<file path="src/rtl/vga_config_sequencer_pkg.sv">
// Shared definitions for the VGA configuration sequencer.
// Holds the configuration register map, the two preset timing sets,
// the sequencer state encoding and the preset lookup used by the ROM.
package vga_config_sequencer_pkg;

  // Configuration register map: the entry index is the register address.
  typedef enum logic [2:0] {
    H_LEFT_MARGIN  = 3'd0,
    V_LEFT_MARGIN  = 3'd1,
    H_RIGHT_MARGIN = 3'd2,
    V_RIGHT_MARGIN = 3'd3,
    H_SYNC_PULSE   = 3'd4,
    V_SYNC_PULSE   = 3'd5,
    H_COUNT_MAX    = 3'd6,
    V_COUNT_MAX    = 3'd7
  } cfg_reg_e;

  // Mode 0: small simulation test timing.
  localparam int unsigned PRESET_TEST [8]    = '{1, 2, 7, 8, 1, 0, 10, 12};
  // Mode 1: 640x480 timing.
  localparam int unsigned PRESET_640X480 [8] = '{48, 33, 16, 10, 96, 2, 800, 525};

  typedef enum logic [1:0] {
    BOOT = 2'd0,
    LOAD = 2'd1,
    IDLE = 2'd2
  } state_e;

  // sel = {mode, idx[2:0]}
  function automatic int unsigned preset_value(input logic [3:0] sel);
    if (sel[3]) return PRESET_640X480[sel[2:0]];
    else        return PRESET_TEST[sel[2:0]];
  endfunction

endpackage

</file>
<file path="src/rtl/vga_config_sequencer_if.sv">
// Valid/ready register-write port: one address/data pair per handshake.
// master drives valid/addr/data and samples rdy; slave is the reverse.
interface vga_config_sequencer_if #(
  parameter int unsigned WIDTH = 12
) ();
  logic             valid;
  logic [WIDTH-1:0] addr;
  logic [WIDTH-1:0] data;
  logic             rdy;

  modport master (output valid, output addr, output data, input rdy);
  modport slave  (input valid, input addr, input data, output rdy);
endinterface

</file>
<file path="src/rtl/vga_config_sequencer_rom.sv">
// vga_timing_rom: combinational preset table.
// Ports: mode (preset select), idx (register address 0..7),
//        data (CONFIG_WIDTH-bit preset value for {mode, idx}).
module vga_timing_rom
  import vga_config_sequencer_pkg::*;
#(
  parameter int unsigned CONFIG_WIDTH = 12
) (
  input  logic                    mode,
  input  logic [2:0]              idx,
  output logic [CONFIG_WIDTH-1:0] data
);

  always_comb begin
    data = CONFIG_WIDTH'(preset_value({mode, idx}));
  end

endmodule

</file>
<file path="src/rtl/vga_config_sequencer.sv">
// vga_config_sequencer: configuration master for the VGA timing controller.
// After reset and on each accepted start it writes one of two preset
// timing sets (8 registers) over the C port; between loads it passes the
// host write port H straight through. A per-write timeout aborts a load
// against a stalled controller and raises a sticky cfg_err.
// Ports:
//   Clk      - clock, rising edge
//   rst_n    - synchronous reset, active HIGH despite the name
//   start    - load request pulse, honoured only in IDLE
//   mode_sel - preset select, latched on reset release and accepted start
//   H        - host write port (slave side)
//   C        - configuration write port to the timing controller (master)
//   busy     - preset load in progress
//   done     - one-cycle pulse after a complete load
//   cfg_err  - sticky timeout flag
module vga_config_sequencer
  import vga_config_sequencer_pkg::*;
#(
  parameter int unsigned CONFIG_WIDTH = 12,
  parameter int unsigned TIMEOUT      = 64
) (
  input  logic                   Clk,
  input  logic                   rst_n,
  input  logic                   start,
  input  logic                   mode_sel,
  vga_config_sequencer_if.slave  H,
  vga_config_sequencer_if.master C,
  output logic                   busy,
  output logic                   done,
  output logic                   cfg_err
);

  localparam int unsigned CNT_W = $clog2(TIMEOUT + 1);

  state_e                  state_q, state_d;
  logic [2:0]              idx_q, idx_d;
  logic [CNT_W-1:0]        cnt_q, cnt_d, cnt_inc;
  logic                    mode_q, mode_d;
  logic                    err_q, err_d;
  logic                    done_q, done_d;
  logic [CONFIG_WIDTH-1:0] rom_data;

  vga_timing_rom #(
    .CONFIG_WIDTH(CONFIG_WIDTH)
  ) u_rom (
    .mode (mode_q),
    .idx  (idx_q),
    .data (rom_data)
  );

  // Saturating stall count.
  always_comb begin
    cnt_inc = (cnt_q == CNT_W'(TIMEOUT)) ? cnt_q : cnt_q + CNT_W'(1);
  end

  always_ff @(posedge Clk) begin
    if (rst_n) begin
      state_q <= BOOT;
      idx_q   <= '0;
      cnt_q   <= '0;
      mode_q  <= 1'b0;
      err_q   <= 1'b0;
      done_q  <= 1'b0;
    end else begin
      state_q <= state_d;
      idx_q   <= idx_d;
      cnt_q   <= cnt_d;
      mode_q  <= mode_d;
      err_q   <= err_d;
      done_q  <= done_d;
    end
  end

  always_comb begin
    state_d = state_q;
    idx_d   = idx_q;
    cnt_d   = cnt_q;
    mode_d  = mode_q;
    err_d   = err_q;
    done_d  = 1'b0;
    C.valid = 1'b0;
    C.addr  = '0;
    C.data  = '0;
    H.rdy   = 1'b0;
    busy    = 1'b0;

    unique case (state_q)
      BOOT: begin
        state_d = LOAD;
        idx_d   = '0;
        cnt_d   = '0;
        mode_d  = mode_sel;
      end

      LOAD: begin
        busy    = 1'b1;
        C.valid = 1'b1;
        C.addr  = CONFIG_WIDTH'(idx_q);
        C.data  = rom_data;
        if (C.rdy) begin
          cnt_d = '0;
          if (idx_q == 3'd7) begin
            state_d = IDLE;
            idx_d   = '0;
            done_d  = 1'b1;
          end else begin
            idx_d = idx_q + 3'd1;
          end
        end else begin
          cnt_d = cnt_inc;
          // The edge where the stall count reaches TIMEOUT ends the load.
          if (cnt_inc == CNT_W'(TIMEOUT)) begin
            state_d = IDLE;
            err_d   = 1'b1;
          end
        end
      end

      IDLE: begin
        if (start) begin
          // start wins over a concurrent host write; the host retries.
          state_d = LOAD;
          idx_d   = '0;
          cnt_d   = '0;
          mode_d  = mode_sel;
          err_d   = 1'b0;
        end else begin
          C.valid = H.valid;
          C.addr  = H.addr;
          C.data  = H.data;
          H.rdy   = C.rdy && H.valid;
        end
      end

      default: begin
        state_d = BOOT;
      end
    endcase
  end

  assign done    = done_q;
  assign cfg_err = err_q;

endmodule

</file>
<file path="src/flat_wrapper.sv">
// flat-port wrapper written by rule: the top's interface ports become plain ports
module vga_config_sequencer_flat import vga_config_sequencer_pkg::*;
#(
  parameter int unsigned CONFIG_WIDTH = 12,
  parameter int unsigned TIMEOUT      = 64
)
  (Clk, rst_n, start, mode_sel, busy, done, cfg_err, H_valid, H_addr, H_data, H_rdy, C_valid, C_addr, C_data, C_rdy);
  vga_config_sequencer_if #(.WIDTH(12)) H_i ();
  vga_config_sequencer_if #(.WIDTH(12)) C_i ();
  input  logic Clk;
  input  logic rst_n;
  input  logic start;
  input  logic mode_sel;
  output logic busy;
  output logic done;
  output logic cfg_err;
  input wire logic [$bits(H_i.valid)-1:0] H_valid;
  input wire logic [$bits(H_i.addr)-1:0] H_addr;
  input wire logic [$bits(H_i.data)-1:0] H_data;
  output wire logic [$bits(H_i.rdy)-1:0] H_rdy;
  output wire logic [$bits(C_i.valid)-1:0] C_valid;
  output wire logic [$bits(C_i.addr)-1:0] C_addr;
  output wire logic [$bits(C_i.data)-1:0] C_data;
  input wire logic [$bits(C_i.rdy)-1:0] C_rdy;
  assign H_i.valid = H_valid;
  assign H_i.addr = H_addr;
  assign H_i.data = H_data;
  assign H_rdy = H_i.rdy;
  assign C_valid = C_i.valid;
  assign C_addr = C_i.addr;
  assign C_data = C_i.data;
  assign C_i.rdy = C_rdy;
  vga_config_sequencer #(.CONFIG_WIDTH(CONFIG_WIDTH), .TIMEOUT(TIMEOUT)) u_core (.Clk(Clk), .rst_n(rst_n), .start(start), .mode_sel(mode_sel), .H(H_i), .C(C_i), .busy(busy), .done(done), .cfg_err(cfg_err));
endmodule
</file>
<file path="config.mk">
export PLATFORM = ihp-sg13g2
export DESIGN_NAME = vga_config_sequencer_flat
export DESIGN_NICKNAME = d
export VERILOG_FILES = /design/src/rtl/vga_config_sequencer_pkg.sv /design/src/rtl/vga_config_sequencer_if.sv /design/src/rtl/vga_config_sequencer_rom.sv /design/src/rtl/vga_config_sequencer.sv /design/src/flat_wrapper.sv
export SDC_FILE = /design/constraint.sdc
export NUM_CORES = 1
export LEC_CHECK = 0
export BUFFER_PORTS_ARGS = -buffer_cell sg13g2_buf_4
export CORE_MARGIN = 20
export CORE_UTILIZATION = 46
export DETAILED_ROUTE_END_ITERATION = 8
export GPL_ROUTABILITY_DRIVEN = 0
export PLACE_DENSITY = 0.78
export SLEW_MARGIN = 20
export SYNTH_ARGS = -nofsm -noshare
export SYNTH_HDL_FRONTEND = slang
export SYNTH_HIERARCHICAL = 1
export SYNTH_SLANG_ARGS = --single-unit
</file>
<file path="constraint.sdc">
create_clock -name Clk -period 1 [get_ports Clk]
set_input_delay 0 -clock Clk [delete_from_list [all_inputs] [get_ports Clk]]
set_output_delay 0 -clock Clk [all_outputs]
set_load 0.005 [all_outputs]
</file>
==> flow_metrics.py, run 1 <==
metrics = {
    "synthesis": {
        "yosysUniqueCellTypes": 35,
        "syn_area_um2": 2340,
        "synth_xor_area_frac": 0.0124,
        "synth_comb_area_leader": "simple AND/OR/NAND/NOR gates",
        "yosysMostFrequentCell": "inv_1",
        "synth_compound_area_frac": 0.226,
        "yosys-top-cells-count": "inv_1, a22oi_1, dfrbpq_1",
        "yosysTopAreaCellShare": 0.314,
        "synth-seq-cells": 15,
        "synthFlopType": "dfrbpq_1",
        "avgSynthCellArea_um2": 13.2,
        "netlist_top_cells_area": "dfrbpq_1, a22oi_1, inv_1",
        "synth.area.mux_share": 0.0155,
        "synthSimpleGateAreaFrac": 0.269,
        "ys_seq_area_frac": 0.314,
        "synth_warnings": 5,
        "syn_inst": 177,
        "yosys.area.top_type": "dfrbpq_1",
    },
    "finish": {
        "fill_cells": 215,
        "layout.nets": 317,
        "fin_area_um2": 3720,
        "area_delta_synth_final_pct": 59.1,
        "multi_input_comb_area_um2": 1250,
        "layout-drive-gt1-share": 0.304,
        "diodes": 0,
        "regArea_um2": 740,
    },
    "cts": {
        "cts_num_sinks": 15,
        "cts_root_buffer": "buf_4",
        "clock_latency_ns": 0.18,
        "htreeDepth": 2,
        "cts_tree": "done",
        "clk_pin_slew_ns": 0.04,
        "cts_inserted_buffers": 5,
        "clk_path_buf_depth": 2,
    },
    "global_route": {
        "grt_pass1_wl_mm": 9.47,
        "overflow": 0,
        "busiest_layer": "Metal2",
        "grt_use_metal2": 0.206,
        "antenna_found_initial": 0,
        "track_usage": 0.0693,
        "grt_pass1_vias": 1473,
        "grt_max_degree": 9,
        "use_metal3": 0.0879,
        "metal4_usage": 0,
    },
    "place": {
        "hpwl_mm": 4.84,
        "placed_area_um2": 3310,
        "port_buffers": 58,
    },
    "floorplanning": {
        "start_util": 0.484,
        "rows": 18,
        "taps": 0,
        "ioPinCount": 59,
        "chipWidth_um": 111,
        "core-area_um2": 4830,
        "fp.dieArea_um2": 12400,
        "die_height_um": 111,
    },
    "timing": {
        "fmax_mhz": 963,
        "post-route-period-util": 1.04,
        "final-hold-violation-count": 0,
        "rsz0062_at_grt": "true",
        "worstMarginPinSlew_ns": 0.166,
        "slew_violations": 0,
        "setup-tns-final_ns": -0.460,
        "slew_headroom": 0.934,
        "skew_ns": 0.00174,
        "drv_fanout": 0,
        "period_minus_slack_ns": 1.04,
        "fin_ws_ns": -0.0379,
        "setup_viol": 22,
    },
    "drt": {
        "wirelength_mm": 6.21,
        "num_vias": 1570,
        "ant_nets": 0,
        "drc": 0,
        "wl_metal4_um": 274,
        "drtIter0Drc": 99,
        "firstDrtPassIters": 4,
        "wl_metal2_mm": 3.74,
        "metal3_length_mm": 2.19,
        "wl_per_cell_um": 21.7,
        "via_per_inst": 5.49,
    },
    "run_status": {
        "violations": "setup timing",
        "status": "complete, but fails checks",
    },
    "critical_path": {
        "cp-end-kind": "output pin",
        "regToRegSetupSlack_ns": -0.01,
        "critPathLaunch": "u_core/state_q[1]",
        "required_ns": 1.00,
        "worst-setup-path-type": "reg2out",
        "arrival_ns": 1.04,
        "reg2reg_depth": 6,
        "r2r_end": "u_core/cnt_q[2]",
        "r2r_start": "u_core/state_q[1]",
        "critPathMaxFanout": 6,
        "cp-start-kind": "flip-flop",
    },
    "worst_hold_path": {
        "hold_path_class": "in2reg",
        "min_path_cells": 3,
        "holdPathEnd": "u_core/mode_q",
        "hold_start": "mode_sel",
    },
    "power_and_ir_drop": {
        "p_leak_nw": 104,
        "pwr_density_cell_nw_per_um2": 388,
        "ir_drop_uv": 3290,
    },
    "flow_run": {
        "drv_cap": 0,
    },
}
[worst max-delay path, stage by stage (launching register included)]
cell and delay [ns]:
dfrbpq_1 0.18, buf_2 0.08, nand2b_1 0.08, nor2_2 0.12, buf_8 0.11, buf_1 0.08
a22oi_1 0.06, inv_1 0.04, buf_4 0.09
[worst max path at each step]
stage,end,slack [ns],cells after the start
final,C_data[7],-0.04,8
after global placement,u_core/cnt_q[6],0.06,4
after global routing,C_data[7],-0.15,8
after floorplan,u_core/cnt_q[6],0.11,6
after detailed placement,u_core/cnt_q[6],0.07,4
after CTS,C_data[5],-0.03,8
[cells in the final DEF (no fill, tap or decap), types with 3 or more instances in the layout]
cell type  synthesis  final
a21oi_1           13     12
nor2_1             8      8
buf_4              1     59
nor3_1            12     11
o21ai_1           10     10
tiehi              1     15
a221oi_1           5      5
inv_1             26     26
tielo              1      3
buf_1              6     30
nand3b_1           4      4
dfrbpq_2           0      3
a22oi_1           18     18
nand2b_1           4      4
nand3_1            6      6
or2_1              5      5
and2_1            12     11
a21o_1             3      3
buf_8              4     12
dfrbpq_1          15     12
[per-layer routing]
metal | part of all wire | vias up
Metal5 | 0.00080 | -
Metal4 | 0.044 | 2
Metal3 | 0.35 | 52
Metal2 | 0.60 | 691
Metal1 | - | 825
[stage by stage]
step                      setup slack (ns)  power (mW)   util  hold WS, ns  std cells
after floorplan                      0.107       0.955      -       0.0583        193
after global placement              0.0615        1.07  0.686        0.173        263
after detailed placement            0.0703        1.07  0.686        0.165        263
after CTS                          -0.0349        1.41  0.729       0.0721        276
after global routing                -0.153        1.51  0.771       0.0742        286
final                              -0.0379        1.45  0.771       0.0766        286
[final cells by class]
| class | instances | share of cell area |
|---|---|---|
| clock buffers | 5 | 0.0195 |
| clock inverters | 1 | 0.00146 |
| inverters | 27 | 0.0434 |
| multi-input cells | 120 | 0.336 |
| flip-flops and latches | 15 | 0.199 |
| tie cells | 18 | 0.0351 |
| repair buffers | 100 | 0.366 |
[where the power goes]
group	internal (mW)	total [mW]	switching, mW
sequential	0.825	0.836	0.0110
combinational	0.169	0.283	0.114
clock	0.186	0.327	0.141
[kinds of logic after synthesis]
group,after synthesis
compound gates,50
simple gates,66
buf+inv,40
flops,15
other cells,2
mux,2
xor+xnor,2
[timing repair]
action                                 4_1_cts  5_1_grt
setup buffers                                6       10
setup endpoints to repair                   23       34
endpoints found under the hold margin        1        0
hold buffers                                 1        0
pin swaps                                    7       10
resized for setup                            9       18
[flip-flops by register name, summed over array words and instances, names as in the netlist]
register / cells
u_core/cnt_q: 7
u_core/cfg_err: 1
u_core/done: 1
u_core/idx_q: 3
u_core/mode_q: 1
u_core/state_q: 2
Note: power is estimated with default switching activity, not from simulation.
==> run 2: changes to the inputs <==
--- a/config.mk
+++ b/config.mk
@@ -10,7 +10,9 @@
 export CORE_UTILIZATION = 46
 export DETAILED_ROUTE_END_ITERATION = 8
 export GPL_ROUTABILITY_DRIVEN = 0
+export MAX_ROUTING_LAYER = Metal4
 export PLACE_DENSITY = 0.78
+export SKIP_CTS_REPAIR_TIMING = 1
 export SLEW_MARGIN = 20
 export SYNTH_ARGS = -nofsm -noshare
 export SYNTH_HDL_FRONTEND = slang
==> flow_metrics.py, run 2 (synthesized netlist as in run 1, its figures left out) <==
metrics = {
    "power_and_ir_drop": {
        "seqPwrFrac": 0.587,
        "ir_drop_uv": 3280,
        "pwr_density_cell_nw_per_um2": 390,
        "switching_share": 0.183,
        "p_leak_nw": 107,
        "power.switching_mw": 0.260,
        "combPwrFrac": 0.185,
        "clkPwrFrac": 0.228,
        "intPower_mw": 1.16,
    },
    "critical_path": {
        "worst-setup-path-type": "reg2out",
        "cp-start-kind": "flip-flop",
        "critPathMaxFanout": 8,
        "regToRegSetupSlack_ns": 0.06,
        "cp-end-kind": "output pin",
        "arrival_ns": 1.04,
        "r2r_end": "u_core/cnt_q[5]",
        "reg2reg_depth": 4,
        "r2r_start": "u_core/state_q[1]",
        "required_ns": 1.00,
    },
    "finish": {
        "layout.nets": 306,
        "final_common_cell": "buf_4",
        "fin_area_um2": 3650,
        "finalNonFillerCells": 275,
        "layout_common_cells": "buf_4, inv_1, buf_1",
        "multi_input_comb_area_um2": 1260,
        "top_regs": "u_core/cnt_q (7), u_core/idx_q (3), u_core/state_q (2)",
        "fill_cells": 223,
        "largest_reg_flops": 7,
        "layout-drive-gt1-share": 0.324,
        "diodes": 0,
        "area_delta_synth_final_pct": 55.9,
        "regMostFlops": "u_core/cnt_q",
        "regArea_um2": 742,
    },
    "global_route": {
        "antenna_found_initial": 0,
        "overflow": 0,
        "track_usage": 0.0928,
        "grt_pass1_vias": 1434,
        "grt_max_degree": 9,
        "grt_pass1_wl_mm": 9.07,
    },
    "cts": {
        "clk_pin_slew_ns": 0.03,
        "cts_num_sinks": 15,
        "cts_tree": "done",
        "clk_path_buf_depth": 2,
        "cts_root_buffer": "buf_4",
        "clock_latency_ns": 0.18,
        "cts_inserted_buffers": 5,
        "htreeDepth": 2,
    },
    "timing": {
        "rsz0062_at_grt": "true",
        "slew_violations": 0,
        "setup_viol": 17,
        "fmax_mhz": 959,
        "fin_ws_ns": -0.0431,
        "final-hold-violation-count": 0,
        "slew_headroom": 0.930,
        "setup-tns-final_ns": -0.573,
        "whs_ns": 0.0785,
        "skew_ns": 0.00124,
        "period_minus_slack_ns": 1.04,
        "worstMarginPinSlew_ns": 0.176,
        "drv_fanout": 0,
        "post-route-period-util": 1.04,
    },
    "floorplanning": {
        "core-area_um2": 4830,
        "die_height_um": 111,
        "chipWidth_um": 111,
        "rows": 18,
        "ioPinCount": 59,
        "fp.dieArea_um2": 12400,
        "start_util": 0.484,
        "taps": 0,
    },
    "place": {
        "placed_area_um2": 3310,
        "hpwl_mm": 4.84,
        "port_buffers": 58,
        "place_inst": 263,
    },
    "drt": {
        "ant_nets": 0,
        "num_vias": 1537,
        "wl_metal2_mm": 3.66,
        "firstDrtPassIters": 4,
        "via_per_inst": 5.59,
        "drc": 0,
        "drtIter0Drc": 80,
        "wl_metal4_um": 172,
        "wl_per_cell_um": 21.9,
        "wirelength_mm": 6.01,
        "metal3_length_mm": 2.18,
    },
    "flow_run": {
        "drv_cap": 0,
    },
    "worst_hold_path": {
        "hold_start": "mode_sel",
        "hold_path_class": "in2reg",
        "holdPathEnd": "u_core/mode_q",
        "min_path_cells": 3,
    },
    "run_status": {
        "status": "complete, but fails checks",
        "violations": "setup timing",
    },
}
## run 2: changes by cell type in the layout (fill, tap and decap cells not counted), moves of 2 or more
cell / delta
buf_1: -11
buf_2: +2
buf_4: -2
nor3_1: -2
nor3_2: +2
## run 2: critical path, cell delays in order (launching register included)
cell      delay, ns
dfrbpq_2       0.20
buf_8          0.08
nand2b_2       0.06
nor2_2         0.13
buf_8          0.12
buf_2          0.08
a22oi_1        0.05
inv_1          0.06
buf_8          0.08
## run 2: stage by stage
stage	util	total power, mW	setup WS [ns]
after floorplan	-	0.955	0.107
after global routing	0.755	1.49	-0.123
after global placement	0.686	1.07	0.0615
after CTS	0.702	1.40	-0.119
after detailed placement	0.686	1.07	0.0703
final	0.755	1.42	-0.0431
## run 2: power groups by stage
stage,clock (mW),combinational (mW),sequential [mW]
2_1_floorplan,0,0.111,0.844
3_3_place_gp,0,0.227,0.843
3_5_place_dp,0,0.229,0.843
4_1_cts,0.337,0.230,0.835
5_1_grt,0.363,0.285,0.837
6_report,0.324,0.263,0.837
## run 2: area by class of cell
cell class                 instances  share of cell area
tie                               18              0.0358
sequential                        15               0.203
timing repair buffer              89               0.349
multi-input combinational        120               0.346
clock buffer                       5              0.0199
inverter                          27              0.0443
clock inverter                     1             0.00149
## run 2: worst max path at each step
| stage | startpoint | endpoint | slack, ns | cells past startpoint |
|---|---|---|---|---|
| after floorplan | u_core/state_q[1] | u_core/cnt_q[6] | 0.11 | 6 |
| after global placement | u_core/cnt_q[1] | u_core/cnt_q[6] | 0.06 | 4 |
| after detailed placement | u_core/cnt_q[1] | u_core/cnt_q[6] | 0.07 | 4 |
| after CTS | u_core/state_q[1] | C_data[5] | -0.12 | 8 |
| after global routing | u_core/state_q[1] | C_data[4] | -0.12 | 8 |
| final | u_core/state_q[1] | C_addr[0] | -0.04 | 8 |
## run 2: per-layer routing
layer | up-vias | global-route usage | part of all wire
Metal1 | 803 | - | -
Metal2 | 697 | 0.194 | 0.61
Metal3 | 37 | 0.0867 | 0.36
Metal4 | 0 | 0 | 0.029
Metal5 | - | - | 0
==> run 3: changes to the inputs <==
--- a/config.mk
+++ b/config.mk
@@ -7,11 +7,12 @@
 export LEC_CHECK = 0
 export BUFFER_PORTS_ARGS = -buffer_cell sg13g2_buf_4
 export CORE_MARGIN = 20
-export CORE_UTILIZATION = 46
+export CORE_UTILIZATION = 47
+export CTS_BUF_LIST = sg13g2_buf_4
 export DETAILED_ROUTE_END_ITERATION = 8
 export GPL_ROUTABILITY_DRIVEN = 0
 export MAX_ROUTING_LAYER = Metal4
-export PLACE_DENSITY = 0.78
+export PLACE_DENSITY = 0.8
 export SKIP_CTS_REPAIR_TIMING = 1
 export SLEW_MARGIN = 20
 export SYNTH_ARGS = -nofsm -noshare
==> flow_metrics.py, run 3 (synthesized netlist as in run 1, its figures left out) <==
metrics = {
    "run_status": {
        "status": "complete, no violations",
    },
    "cts": {
        "htreeDepth": 2,
        "cts_root_buffer": "buf_4",
        "clock_latency_ns": 0.18,
        "cts_inserted_buffers": 5,
        "clk_path_buf_depth": 2,
        "cts_tree": "done",
        "clk_pin_slew_ns": 0.03,
        "cts_num_sinks": 15,
    },
    "place": {
        "place_inst": 261,
        "hpwl_mm": 5.34,
        "pre_cts_slack_ns": 0.0246,
        "port_buffers": 58,
    },
    "power_and_ir_drop": {
        "seqPwrFrac": 0.574,
        "pwr_density_cell_nw_per_um2": 395,
        "switching_share": 0.189,
        "p_total_mw": 1.46,
        "p_leak_nw": 85.2,
        "combPwrFrac": 0.200,
        "power.switching_mw": 0.277,
        "clkPwrFrac": 0.226,
        "ir_drop_uv": 3440,
        "intPower_mw": 1.18,
    },
    "timing": {
        "period_minus_slack_ns": 1.00,
        "rsz0062_at_grt": "true",
        "setup_viol": 0,
        "final-hold-violation-count": 0,
        "skew_ns": 0.00239,
        "fmax_mhz": 1000,
        "worstMarginPinSlew_ns": 0.183,
        "drv_fanout": 0,
        "post-route-period-util": 1.00,
        "slew_violations": 0,
        "fin_ws_ns": 0.000413,
        "slew_headroom": 0.927,
    },
    "critical_path": {
        "critPathLaunch": "u_core/state_q[1]",
        "path_buf_inv": 6,
        "critPathMaxFanout": 8,
        "arrival_ns": 1.00,
        "reg2reg_depth": 4,
        "worstPathCellList": "nand2b_2, buf_4, inv_8, buf_8, buf_8, a22oi_1, inv_1, buf_4",
        "worst-setup-path-type": "reg2out",
        "r2r_end": "u_core/cnt_q[6]",
        "slowest_delay_ns": 0.20,
        "slowest_stage": "dfrbpq_2",
        "path_delay_family": "buffers and inverters",
        "regToRegSetupSlack_ns": 0.03,
        "cp-start-kind": "flip-flop",
        "r2r_start": "u_core/cnt_q[0]",
        "required_ns": 1.00,
        "cp-end-kind": "output pin",
    },
    "finish": {
        "fill_cells": 181,
        "largest_reg_flops": 7,
        "diodes": 0,
        "top_regs": "u_core/cnt_q (7), u_core/idx_q (3), u_core/state_q (2)",
        "layout.nets": 312,
        "layout_common_cells": "buf_4, inv_1, buf_1",
        "final_common_cell": "buf_4",
        "area_delta_synth_final_pct": 58.1,
        "layout-drive-gt1-share": 0.374,
        "finalNonFillerCells": 281,
        "regMostFlops": "u_core/cnt_q",
    },
    "global_route": {
        "grt_pass1_wl_mm": 9.67,
        "track_usage": 0.0993,
        "antenna_found_initial": 0,
        "overflow": 0,
        "grt_pass1_vias": 1478,
        "grt_max_degree": 9,
    },
    "worst_hold_path": {
        "holdPathEnd": "u_core/done",
        "hold_start": "C_rdy",
        "min_path_cells": 3,
        "hold_path_class": "in2reg",
    },
    "floorplanning": {
        "chipWidth_um": 111,
        "core-area_um2": 4500,
        "start_util": 0.520,
        "fp.dieArea_um2": 12200,
        "rows": 17,
        "taps": 0,
        "ioPinCount": 59,
        "die_height_um": 111,
    },
    "drt": {
        "drtIter0Drc": 113,
        "drc": 0,
        "via_per_inst": 5.84,
        "ant_nets": 0,
        "num_vias": 1640,
        "wirelength_mm": 6.82,
        "wl_per_cell_um": 24.3,
        "firstDrtPassIters": 4,
    },
    "flow_run": {
        "drv_cap": 0,
    },
}
==> run 3: cell types whose count changed in the layout (fill, tap and decap cells not counted), moves of 4 or more <==
cell	previous run	this run
buf_4	57	67
dfrbpq_1	11	6
dfrbpq_2	4	9
buf_8	12	8
==> run 3: layer usage <==
metal / routed length [um] / track usage
Metal2: 3450 / 0.188
Metal3: 2880 / 0.106
Metal4: 486 / 0.00196
Metal5: 0 / -
==> run 3: final cells by class <==
cell class	count	area (um2)	area share
timing repair buffer	95	1290	0.348
tie	18	131	0.0353
inverter	27	161	0.0436
clock inverter	1	5.44	0.00147
sequential	15	751	0.203
clock buffer	5	72.6	0.0196
multi-input combinational	120	1290	0.349
==> run 3: how the worst max path moves through the flow <==
stage          slack, ns               to  cells after the start
3_5_place_dp        0.02  u_core/cnt_q[6]                      4
2_1_floorplan       0.11  u_core/cnt_q[6]                      6
5_1_grt            -0.07        C_data[2]                      7
4_1_cts            -0.14        C_data[3]                      7
3_3_place_gp        0.09  u_core/cnt_q[6]                      4
6_report          0.0004        C_addr[2]                      8
==> run 3: power by group through the flow <==
stage	logic [mW]	registers (mW)	clock network, mW
final	0.293	0.838	0.330
after global routing	0.312	0.838	0.365
after CTS	0.233	0.833	0.340
after detailed placement	0.233	0.842	0
after global placement	0.226	0.841	0
after floorplan	0.111	0.844	0
==> run 3: metrics by stage <==
step | hold WS (ns) | instance area (um2) | utilization | TNS, ns
4_1_cts | -0.0106 | 3340 | 0.743 | -1.99
3_3_place_gp | 0.181 | 3270 | 0.725 | 0
2_1_floorplan | 0.0583 | 2460 | - | 0
3_5_place_dp | 0.183 | 3270 | 0.725 | 0
6_report | 0.0609 | 3700 | 0.822 | 0
5_1_grt | 0.0539 | 3700 | 0.822 | -0.594
==> run 3: worst reg2reg max path, stage by stage (launching register included) <==
cell and delay (ns):
dfrbpq_2 0.23, and4_2 0.23, nand4_1 0.18, or2_1 0.15
o21ai_1 0.08
